==> src/rtl/jbin2bcd_seq_if.sv <==
// Request/result bundle for the sequential binary-to-BCD converter.
// Width follows JBIN2BCD_WIDE16_EN: 16-bit operand / 5 digits when defined, else 8-bit / 3 digits.
interface jbin2bcd_seq_if;
`ifdef JBIN2BCD_WIDE16_EN
  localparam int N = 16;
  localparam int D = 5;
`else
  localparam int N = 8;
  localparam int D = 3;
`endif

  logic           start;
  logic [N-1:0]   bin;
  logic           busy;
  logic           done;
  logic [4*D-1:0] bcd;

  modport master (output start, output bin, input busy, input done, input bcd);
  modport slave  (input start, input bin, output busy, output done, output bcd);
endinterface

==> src/rtl/jbin2bcd_seq.sv <==
// Sequential double-dabble binary-to-BCD converter, one shift per clock.
// Macro JBIN2BCD_WIDE16_EN selects the 16-bit/5-digit build; default is 8-bit/3-digit.
module jbin2bcd_seq (
  input  logic              clk,
  input  logic              rst,
  jbin2bcd_seq_if.slave     io,
  output logic [1:0]        dbg_state
);
`ifdef JBIN2BCD_WIDE16_EN
  localparam int N = 16;
  localparam int D = 5;
`else
  localparam int N = 8;
  localparam int D = 3;
`endif
  localparam int CW = $clog2(N + 1);

  localparam logic [1:0] IDLE  = 2'd0;
  localparam logic [1:0] SHIFT = 2'd1;
  localparam logic [1:0] DONE  = 2'd2;

  // Handshake: start is taken on any edge where the FSM is in IDLE or DONE;
  // busy marks SHIFT, done is a single-cycle pulse when bcd has just been written.
  logic [1:0]     state;
  logic [CW-1:0]  cnt;
  logic [N-1:0]   sr;
  logic [4*D-1:0] scratch;
  logic [4*D-1:0] adj;
  logic [4*D-1:0] bcd_q;

  always_comb begin
    adj = scratch;
    for (int i = 0; i < D; i++) begin
      if (scratch[4*i +: 4] >= 4'd5)
        adj[4*i +: 4] = scratch[4*i +: 4] + 4'd3;
    end
  end

  always_ff @(posedge clk) begin
    if (rst) begin
      state   <= IDLE;
      cnt     <= '0;
      sr      <= '0;
      scratch <= '0;
      bcd_q   <= '0;
    end else begin
      case (state)
        IDLE: begin
          if (io.start) begin
            sr      <= io.bin;
            scratch <= '0;
            cnt     <= '0;
            state   <= SHIFT;
          end
        end
        SHIFT: begin
          {scratch, sr} <= {adj, sr} << 1;
          cnt           <= cnt + CW'(1);
          // The last shift result goes straight to bcd so it lands with DONE.
          if (cnt == CW'(N - 1)) begin
            bcd_q <= {adj[4*D-2:0], sr[N-1]};
            state <= DONE;
          end
        end
        DONE: begin
          if (io.start) begin
            sr      <= io.bin;
            scratch <= '0;
            cnt     <= '0;
            state   <= SHIFT;
          end else begin
            state <= IDLE;
          end
        end
        default: state <= IDLE;
      endcase
    end
  end

  assign io.busy   = (state == SHIFT);
  assign io.done   = (state == DONE);
  assign io.bcd    = bcd_q;
  assign dbg_state = state;
endmodule

==> src/flat_wrapper.sv <==
// flat-port wrapper written by rule: the top's interface ports become plain ports
module jbin2bcd_seq_flat 
  (clk, rst, dbg_state, io_start, io_bin, io_busy, io_done, io_bcd);
  jbin2bcd_seq_if io_i ();
  input  logic clk;
  input  logic rst;
  output logic [1:0] dbg_state;
  input wire logic [$bits(io_i.start)-1:0] io_start;
  input wire logic [$bits(io_i.bin)-1:0] io_bin;
  output wire logic [$bits(io_i.busy)-1:0] io_busy;
  output wire logic [$bits(io_i.done)-1:0] io_done;
  output wire logic [$bits(io_i.bcd)-1:0] io_bcd;
  assign io_i.start = io_start;
  assign io_i.bin = io_bin;
  assign io_busy = io_i.busy;
  assign io_done = io_i.done;
  assign io_bcd = io_i.bcd;
  jbin2bcd_seq u_core (.clk(clk), .rst(rst), .io(io_i), .dbg_state(dbg_state));
endmodule
==> config.mk <==
export PLATFORM = ihp-sg13g2
export DESIGN_NAME = jbin2bcd_seq_flat
export DESIGN_NICKNAME = d
export VERILOG_FILES = /design/src/rtl/jbin2bcd_seq_if.sv /design/src/rtl/jbin2bcd_seq.sv /design/src/flat_wrapper.sv
export SDC_FILE = /design/constraint.sdc
export NUM_CORES = 1
export LEC_CHECK = 0
export CORE_MARGIN = 30
export CORE_UTILIZATION = 37
export DETAILED_ROUTE_END_ITERATION = 6
export DONT_BUFFER_PORTS = 1
export HOLD_SLACK_MARGIN = 0.15
export PLACE_DENSITY = 0.61
export SETUP_SLACK_MARGIN = 0.15
export SYNTH_ARGS = -nofsm -noshare
export SYNTH_HDL_FRONTEND = slang
export SYNTH_SLANG_ARGS = --single-unit
==> constraint.sdc <==
create_clock -name clk -period 1.9 [get_ports clk]
set_input_delay 0.285 -clock clk [delete_from_list [all_inputs] [get_ports clk]]
set_output_delay 0.285 -clock clk [all_outputs]
set_load 0.05 [all_outputs]
==> flow_metrics.env, run 1 <==
export IMPL_yosysTopAreaCell="dfrbpq_1"
export IMPL_yosys_warnings=1
export IMPL_clock_path_buffers=2
export IMPL_vias=1483
export IMPL_crit_fanout=8
export IMPL_port_buffers=0
export IMPL_pwr_density_cell_nw_per_um2=410.0
export IMPL_ys_top_cells_by_area="dfrbpq_1 55%, nor2_1 7.2%, o21ai_1 5.6%"
export IMPL_synthDistinctLibCells=28
export IMPL_drt_iter0_markers=70
export IMPL_dp_cells=239
export IMPL_ir_worst_vdd_v=0.003314
export IMPL_synth_cells=203
export IMPL_final_util=0.4229
export IMPL_yosysMostFrequentCell="dfrbpq_1"
export IMPL_fin_crit_sh=0.7276
export IMPL_num_rows=25
export IMPL_clk_latency_ns=0.23
export IMPL_firstDrtPassIters=4
export IMPL_synth_top_cells_by_count="38 x dfrbpq_1, 34 x nor2_1, 21 x o21ai_1"
export IMPL_ff2ff_setup_slack_ns=0.52
export IMPL_cts_clk_slew_worst_paths_ns=0.04
export IMPL_crit_end="u_core.scratch[11]"
export IMPL_fin_crit_ns=1.383
export IMPL_final_cell_count_no_fill=254
export IMPL_swShare=0.1604
export IMPL_cts_sinks=38
export IMPL_antenna_found_initial=0
export IMPL_initial_core_util=0.3783
export IMPL_rsz0062_at_grt="no"
export IMPL_slew_headroom=0.8177
export IMPL_hold_path_class="in2reg"
export IMPL_pwr_share_comb=0.056
export IMPL_cap_violations=0
export IMPL_power_leakage_uw=0.3375
export IMPL_grt_max_degree=21
export IMPL_pin_count=27
export IMPL_drv_slew=0
export IMPL_cp_end_kind="flop"
export IMPL_core_area_um2=9027
export IMPL_fin_setup_tns_ns=0
export IMPL_grt_pass1_wl_mm=9.676
export IMPL_drive_above_1_share=0.05118
export IMPL_crit_required_ns=1.99
export IMPL_ys_seq_area_frac=0.5452
export IMPL_gp_congestion=0.4851
export IMPL_yosys_area_top_type_share=0.5452
export IMPL_cts_made_buffers=9
export IMPL_avgViaCountPerCell=5.839
export IMPL_nWellTaps=0
export IMPL_seqPwrFrac=0.714
export IMPL_finClkSkew_ns=0.003709
export IMPL_grt_pass1_vias=1512
export IMPL_final_nets=265
export IMPL_die_w_um=156.1
export IMPL_die_h_um=156.1
export IMPL_fmax_ghz=0.7233
export IMPL_finalPower_uw=1565
export IMPL_p_switching_uw=251.0
export IMPL_cts_root_buf="buf_4"
export IMPL_antennaDiodeCount=0
export IMPL_hold_buffers=1
export IMPL_cts_tree="done"
export IMPL_pwr_share_clk=0.230
export IMPL_ant_nets=0
export IMPL_r2r_start="u_core.dbg_state[0]"
export IMPL_synthToLayoutAreaGrowth_pct=11.80
export IMPL_totalWireLength_mm=6.315
export IMPL_status="finished clean"
export IMPL_finalSetupViolCount=0
export IMPL_synth_area_um2=3415
export IMPL_finalHoldViolCount=0
export IMPL_ys_seq_elements=38
export IMPL_synth_flop_cell="dfrbpq_1"
export IMPL_cts_setup_buffers=0
export IMPL_syn_avg_cell_area_um2=16.82
export IMPL_wl_per_cell_um=24.86
export IMPL_max_slew_worst_pin_slew_ns=0.4570
export IMPL_critical_path_class="reg2reg"
export IMPL_grt_usage=0.03662
export IMPL_r2r_cells=6
export IMPL_r2r_end="u_core.scratch[11]"
export IMPL_cts_htree_levels=3
export IMPL_cp_startpoint="u_core.dbg_state[0]"
export IMPL_dieArea_um2=24360
export IMPL_p_int_uw=1314
export IMPL_start_kind="flop"
export IMPL_grt_overflow_total=0
export IMPL_drcViolationCount=0
export IMPL_drv_fanout=0
export IMPL_post_cts_resize_count=0
export IMPL_critical_path_arrival_ns=1.47
export IMPL_dpl_hpwl_mm=4.546
[area by class of cell]
class	count	area, um2
timing repair buffer	12	96.16
tie	38	275.8
multi-input combinational	148	1403
clock inverter	2	10.89
fill	552	5209
sequential	38	1862
inverter	7	39.92
clock buffer	9	130.6
[metal layers]
metal,track usage,wire length [um]
Metal2,0.09577,3511
Metal3,0.05531,2758
Metal4,0,46
Metal5,0,0
[registers in the layout (all words and copies together), names as in the netlist]
signal	cells
u_core.io.bcd	12
u_core.scratch	12
u_core.sr	8
u_core.cnt	4
u_core.dbg_state	2
[cells in the final DEF (no fill, tap or decap), drive strengths merged]
cell / instances
a21oi: 11
a221oi: 1
a22oi: 13
and2: 1
and3: 3
buf: 20
dfrbpq: 38
dlygate4sd3: 1
inv: 9
mux2: 7
nand2: 19
nand2b: 5
nand3: 2
nand3b: 2
nor2: 34
nor2b: 3
nor3: 12
nor4: 3
o21ai: 21
or2: 7
or3: 1
tiehi: 38
xnor2: 2
xor2: 1
[power groups by stage]
stage               combinational, uW  sequential, uW  clock, uW
floorplan                        70.5            1130          0
global placement                 80.5            1130          0
detailed placement               80.7            1130          0
CTS                              86.6            1120        372
global route                     98.8            1120        405
finish                           87.8            1120        360
[worst min path at each step]
stage | slack [ns] | cells past startpoint | endpoint | startpoint
floorplan | 0.28 | 2 | u_core.sr[0] | u_core.sr[0]
global placement | 0.30 | 2 | u_core.io.bcd[0] | u_core.sr[7]
detailed placement | 0.30 | 2 | u_core.io.bcd[0] | u_core.sr[7]
CTS | 0.18 | 2 | u_core.sr[0] | io_bin[0]
global route | 0.18 | 2 | u_core.sr[0] | io_bin[0]
finish | 0.19 | 2 | u_core.sr[0] | io_bin[0]
[stage by stage]
stage / setup slack [ns] / hold WS, ns / cell area (um2)
final: 0.5175 / 0.1921 / 3818
after global routing: 0.3883 / 0.1835 / 3818
after CTS: 0.4865 / 0.1778 / 3796
after detailed placement: 0.5050 / 0.2973 / 3638
after global placement: 0.5213 / 0.2951 / 3638
after floorplan: 0.6994 / 0.2809 / 3683
[kinds of logic (layout without fill, tap and decap cells)]
logic type      Yosys count  after routing  share of synthesized area
other cells               1             38                   0.002126
mux                       7              7                    0.03720
flops                    38             38                     0.5452
simple gates             92             92                     0.2301
compound gates           46             46                     0.1306
buf+inv                  16             30                    0.04198
xor+xnor                  3              3                    0.01275
[critical path, cell delays in order (launching register included)]
cell and delay, ns:
dfrbpq_1 0.19, buf_1 0.28, nor2b_1 0.15, nor3_1 0.26, buf_1 0.23, o21ai_1 0.10, o21ai_1 0.04
No activity file was read; power rests on OpenSTA's default activity.
==> run 2, diff against run 1 <==
--- a/config.mk
+++ b/config.mk
@@ -5,6 +5,7 @@
 export SDC_FILE = /design/constraint.sdc
 export NUM_CORES = 1
 export LEC_CHECK = 0
+export ABC_AREA = 1
 export CORE_MARGIN = 30
 export CORE_UTILIZATION = 37
 export DETAILED_ROUTE_END_ITERATION = 6
==> constraint.sdc (replaced) <==
create_clock -name clk -period 1.34 [get_ports clk]
set_input_delay 0.201 -clock clk [delete_from_list [all_inputs] [get_ports clk]]
set_output_delay 0.201 -clock clk [all_outputs]
set_load 0.05 [all_outputs]
==> run 2 against run 1 <==
Against the previous run: register-to-register slack got worse by 0.31 ns; count of clock-buffer cells in the layout did not move; via count up 5.5%; maximum frequency is 23% higher; area after synthesis grew 3.7%; clock skew is essentially flat; utilization rose by 2.8 points; wire length down 0.43%; critical path type unchanged.
==> flow_metrics.env, run 2 <==
export IMPL_min_path_cells=3
export IMPL_firstDrtPassIters=4
export IMPL_wl_per_cell_um=20.48
export IMPL_drv_slew=0
export IMPL_synth_flop_cell="dfrbpq_1"
export IMPL_fin_crit_sh=0.8418
export IMPL_cts_made_buffers=9
export IMPL_finalHoldViolCount=0
export IMPL_grt_max_degree=10
export IMPL_crit_family="buffers and inverters"
export IMPL_r2r_cells=7
export IMPL_cts_htree_levels=3
export IMPL_dp_slack_ns=0.2495
export IMPL_totalWireLength_mm=6.288
export IMPL_cts_root_buf="buf_4"
export IMPL_synth_area_um2=3540
export IMPL_vias=1565
export IMPL_clock_path_buffers=2
export IMPL_cp_depth=7
export IMPL_power_leakage_uw=0.3306
export IMPL_yosys_area_top_type_share=0.5259
export IMPL_ff2ff_setup_slack_ns=0.21
export IMPL_antenna_found_initial=0
export IMPL_final_nets=318
export IMPL_cpMostUsedCell="nor2_2"
export IMPL_gp_congestion=0.4732
export IMPL_drv_fanout=0
export IMPL_antennaDiodeCount=0
export IMPL_max_slew_worst_pin_slew_ns=0.2761
export IMPL_worst_slack_ns=0.2120
export IMPL_cts_clk_slew_worst_paths_ns=0.04
export IMPL_status="finished clean"
export IMPL_dpl_hpwl_mm=4.639
export IMPL_synthDistinctLibCells=24
export IMPL_ir_worst_vdd_v=0.003595
export IMPL_fin_setup_tns_ns=0
export IMPL_port_buffers=0
export IMPL_crit_buf_inv=3
export IMPL_layout_commonest_cell="nand2_1"
export IMPL_grt_pass1_vias=1629
export IMPL_die_h_um=157.8
export IMPL_crit_fanout=8
export IMPL_yosysMostFrequentCell="nand2_1"
export IMPL_fin_crit_ns=1.128
export IMPL_crit_required_ns=1.45
export IMPL_slowest_delay_ns=0.37
export IMPL_drcViolationCount=0
export IMPL_yosys_warnings=1
export IMPL_ys_top_cells_by_area="dfrbpq_1 53%, nand2_1 11%, o21ai_1 9.0%"
export IMPL_synth_cells=239
export IMPL_fill_cells=573
export IMPL_placed_area_um2=3814
export IMPL_grt_usage=0.03699
export IMPL_cts_sinks=38
export IMPL_cp_cell_sequence="inv_4 > nor2_2 > nor2_2 > buf_8 > nand2_2 > a21oi_1 > dlygate4sd3_1"
export IMPL_syn_avg_cell_area_um2=14.81
export IMPL_slowest_stage="dlygate4sd3_1"
export IMPL_cp_end_kind="flop"
export IMPL_cts_tree="done"
export IMPL_start_kind="flop"
export IMPL_dieArea_um2=24900
export IMPL_pin_count=27
export IMPL_die_w_um=157.8
export IMPL_finClkSkew_ns=0.004184
export IMPL_drive_above_1_share=0.1270
export IMPL_cap_violations=0
export IMPL_ys_seq_elements=38
export IMPL_core_area_um2=9208
export IMPL_critical_path_arrival_ns=1.24
export IMPL_ys_seq_area_frac=0.5259
export IMPL_ant_nets=0
export IMPL_multi_input_area_um2=1399
export IMPL_critical_path_class="reg2reg"
export IMPL_grt_overflow_total=0
export IMPL_final_area_um2=4153
export IMPL_pwr_density_cell_nw_per_um2=533.0
export IMPL_clk_latency_ns=0.23
export IMPL_grt_pass1_wl_mm=9.864
export IMPL_avgViaCountPerCell=5.098
export IMPL_synth_top_cells_by_count="54 x nand2_1, 38 x dfrbpq_1, 35 x o21ai_1"
export IMPL_nWellTaps=0
export IMPL_hold_path_class="in2reg"
export IMPL_rsz0062_at_grt="yes"
export IMPL_synthToLayoutAreaGrowth_pct=17.32
export IMPL_finalSetupViolCount=0
export IMPL_layout_common_cells="52 x nand2_1, 38 x tiehi, 36 x dfrbpq_1, 35 x o21ai_1, 28 x nor2_1"
export IMPL_yosysTopAreaCell="dfrbpq_1"
export IMPL_drt_iter0_markers=64
export IMPL_fmax_ghz=0.8865
export IMPL_ff_latch_area_um2=1865
export IMPL_slew_headroom=0.8899
export IMPL_initial_core_util=0.3844
export IMPL_num_rows=25
run 2: metrics by stage:
stage,util,total power (uW),hold slack [ns],cells
after floorplan,-,1678,0.2808,276
after global placement,0.4142,1695,0.2605,284
after detailed placement,0.4142,1697,0.2639,284
after CTS,0.4422,2223,0.1510,302
after global routing,0.4510,2297,0.1585,307
final,0.4510,2214,0.1551,307
run 2: worst register-to-register path: stages (launching register included):
cell and delay, ns:
dfrbpq_1 0.21, inv_4 0.03, nor2_2 0.14, nor2_2 0.09, buf_8 0.09, nand2_2 0.03, a21oi_1 0.05, dlygate4sd3_1 0.37
run 2: final timing paths:
path                                          end                 from
worst max register to register  u_core.scratch[5]  u_core.dbg_state[0]
worst min-delay path            u_core.scratch[7]                  rst
worst min register to register       u_core.sr[1]         u_core.sr[1]
worst max-delay path            u_core.scratch[5]  u_core.dbg_state[0]
run 2: routing by layer:
| metal | part of all wire | wire length, um | up-vias | global-route usage |
|---|---|---|---|---|
| Metal5 | 0 | 0 | - | 0 |
| Metal3 | 0.41 | 2601 | 8 | 0.05668 |
| Metal4 | 0.0059 | 37 | 0 | 0 |
| Metal2 | 0.58 | 3649 | 675 | 0.09574 |
| Metal1 | - | - | 882 | - |
run 2: layout make-up:
| class | instances | area share |
|---|---|---|
| Sequential cell | 38 | 0.4491 |
| Multi-Input combinational cell | 163 | 0.3368 |
| Timing Repair Buffer | 27 | 0.07034 |
| Tie cell | 38 | 0.06640 |
| Inverter | 30 | 0.04325 |
| Clock buffer | 9 | 0.03145 |
| Clock inverter | 2 | 0.002621 |
run 2: what timing repair did:
action | in CTS | in global routing
hold buffers | 7 | 0
endpoints found under the setup margin | 1 | 17
gates cloned | 0 | 0
pin swaps | 0 | 2
gates resized for setup | 1 | 8
setup buffers | 0 | 4
hold endpoints to repair | 17 | 0
run 2: power by group:
part | internal [uW] | switching (uW) | total, uW
Clock | 250 | 258 | 509
Sequential | 1560 | 6.65 | 1570
Combinational | 46.1 | 89.2 | 135
run 2: logic make-up (layout without fill, tap and decap cells):
kind of cell	Yosys count	count (layout)	synth area share
buf+inv	37	68	0.08098
xor+xnor	2	2	0.008201
other cells	1	38	0.002050
compound gates	50	50	0.1317
flops	38	38	0.5259
simple gates	111	111	0.2512
==> run 3, diff against run 2 <==
==> constraint.sdc (replaced) <==
create_clock -name clk -period 1.1 [get_ports clk]
set_input_delay 0.165 -clock clk [delete_from_list [all_inputs] [get_ports clk]]
set_output_delay 0.165 -clock clk [all_outputs]
set_load 0.05 [all_outputs]
==> run 3 against run 2 <==
Against the previous run: the run now ends with negative hold slack unresolved; clock skew increased by 0.0022 ns; setup slack got worse by 0.068 ns; non-clock buffer count increased by 25; die area unchanged; global-route usage about the same; final area increased by 10%; clock power increased by 36%.
==> flow_metrics.env, run 3 (synthesis gave the netlist of run 2 again) <==
export IMPL_cts_tree="done"
export IMPL_min_from="rst"
export IMPL_avgViaCountPerCell=4.944
export IMPL_pwr_density_cell_nw_per_um2=611.4
export IMPL_dpl_hpwl_mm=4.721
export IMPL_cp_startpoint="u_core.cnt[1]"
export IMPL_fin_setup_tns_ns=0
export IMPL_layout_common_cells="53 x nand2_1, 38 x tiehi, 35 x o21ai_1, 34 x dfrbpq_1, 30 x buf_1"
export IMPL_grt_pass1_vias=1643
export IMPL_r2r_start="u_core.cnt[1]"
export IMPL_cap_violations=0
export IMPL_ant_nets=0
export IMPL_r2r_end="u_core.cnt[3]"
export IMPL_cts_sinks=38
export IMPL_grt_overflow_total=0
export IMPL_synthToLayoutAreaGrowth_pct=29.57
export IMPL_drt_iter0_markers=71
export IMPL_finClkSkew_ns=0.006405
export IMPL_slowest_delay_ns=0.20
export IMPL_finalPower_uw=2805
export IMPL_swShare=0.1628
export IMPL_die_h_um=157.8
export IMPL_die_w_um=157.8
export IMPL_fmax_ghz=1.046
export IMPL_seqPwrFrac=0.682
export IMPL_cp_end_kind="flop"
export IMPL_clock_path_buffers=2
export IMPL_cts_htree_levels=3
export IMPL_cts_clk_slew_worst_paths_ns=0.04
export IMPL_cp_cell_sequence="nand2_2 > nor2b_2 > buf_1 > buf_1 > buf_1 > buf_2 > nor2_2 > o21ai_1 > a21oi_2"
export IMPL_drv_fanout=0
export IMPL_fin_crit_ns=0.9557
export IMPL_fin_crit_sh=0.8688
export IMPL_finalHoldViolCount=10
export IMPL_p_switching_uw=456.5
export IMPL_ir_worst_vdd_v=0.006254
export IMPL_ff2ff_setup_slack_ns=0.14
export IMPL_start_kind="flop"
export IMPL_nWellTaps=0
export IMPL_slew_headroom=0.9055
export IMPL_wl_per_cell_um=19.25
export IMPL_cp_depth=9
export IMPL_cpMostUsedCell="buf_1"
export IMPL_vias=1666
export IMPL_crit_family="buffers and inverters"
export IMPL_final_cell_count_no_fill=337
export IMPL_p_int_uw=2348
export IMPL_totalWireLength_mm=6.488
export IMPL_layout_commonest_cell="nand2_1"
export IMPL_r2r_cells=9
export IMPL_firstDrtPassIters=6
export IMPL_port_buffers=0
export IMPL_final_util=0.4981
export IMPL_antennaDiodeCount=0
export IMPL_slowest_stage="dfrbpq_2"
export IMPL_critical_path_arrival_ns=1.07
export IMPL_violations="negative hold slack"
export IMPL_power_leakage_uw=0.3134
export IMPL_gp_congestion=0.4781
export IMPL_hold_buffers=6
export IMPL_num_rows=25
export IMPL_pwr_share_comb=0.071
export IMPL_fill_cells=541
export IMPL_crit_required_ns=1.21
export IMPL_final_nets=343
export IMPL_clk_latency_ns=0.23
export IMPL_crit_buf_inv=4
export IMPL_cts_made_buffers=9
export IMPL_grt_max_degree=15
export IMPL_critical_path_class="reg2reg"
export IMPL_cts_root_buf="buf_4"
export IMPL_pin_count=27
export IMPL_fin_hold_ws_ns=-0.01763
export IMPL_hold_path_class="in2reg"
export IMPL_status="finished, violations left"
export IMPL_drv_slew=0
export IMPL_core_area_um2=9208
export IMPL_drcViolationCount=0
export IMPL_finalSetupViolCount=0
export IMPL_max_slew_worst_pin_slew_ns=0.2370
export IMPL_grt_pass1_wl_mm=9.943
export IMPL_dieArea_um2=24900
export IMPL_grt_usage=0.03703
export IMPL_rsz0062_at_grt="yes"
export IMPL_antenna_found_initial=0
export IMPL_dp_cells=295
export IMPL_initial_core_util=0.3844
export IMPL_pwr_share_clk=0.247
export IMPL_crit_end="u_core.cnt[3]"
export IMPL_drive_above_1_share=0.1780
export IMPL_crit_fanout=2
run 3: cell types whose count changed in the layout (fill, tap and decap cells not counted), moves of 2 or more:
cell | before | now
buf_2 | 5 | 10
a21oi_2 | 2 | 4
dfrbpq_2 | 2 | 4
nor2b_2 | 0 | 2
nor2b_1 | 5 | 3
buf_16 | 0 | 2
buf_8 | 1 | 7
buf_1 | 13 | 30
dfrbpq_1 | 36 | 34
a21oi_1 | 12 | 10
run 3: through the flow:
step	setup WS [ns]	cell area [um2]
2_1_floorplan	0.02458	3841
3_3_place_gp	0.07326	3934
3_5_place_dp	0.05497	3934
4_1_cts	0.1332	4391
5_1_grt	0.06510	4587
6_report	0.1443	4587
run 3: cell type report:
| class | instances | area (um2) | share of cell area |
|---|---|---|---|
| clock buffers | 14 | 166.9 | 0.03639 |
| clock inverters | 2 | 10.89 | 0.002373 |
| inverters | 30 | 192.3 | 0.04193 |
| multi-input cells | 163 | 1417 | 0.3089 |
| flip-flops and latches | 38 | 1869 | 0.4074 |
| tie cells | 38 | 275.8 | 0.06013 |
| repair buffers | 52 | 655.0 | 0.1428 |
run 3: how the worst min path moves through the flow:
stage / to / cells past startpoint
floorplan: u_core.scratch[6] / 2
global placement: u_core.io.bcd[7] / 1
detailed placement: u_core.io.bcd[7] / 1
CTS: u_core.io.bcd[7] / 1
global route: u_core.io.bcd[7] / 1
finish: u_core.io.bcd[7] / 1
run 3: timing repair:
action / in CTS / in global routing
setup buffers: 9 / 11
endpoints found under the hold margin: 23 / 19
gates cloned: 0 / 0
pin swaps: 4 / 12
endpoints found under the setup margin: 23 / 30
resized for setup: 20 / 17
run 3: power by group through the flow:
stage | combinational, uW | sequential [uW] | clock, uW
after floorplan | 110 | 1940 | 0
after global placement | 131 | 1940 | 0
after detailed placement | 131 | 1940 | 0
after CTS | 152 | 1910 | 722
after global routing | 221 | 1910 | 774
final | 198 | 1910 | 693
run 3: layer usage:
layer   track usage  wire [um]  vias up
Metal5            0          0        -
Metal1            -          -      931
Metal4            0         38        0
Metal2      0.09593       3717      719
Metal3      0.05668       2732       16
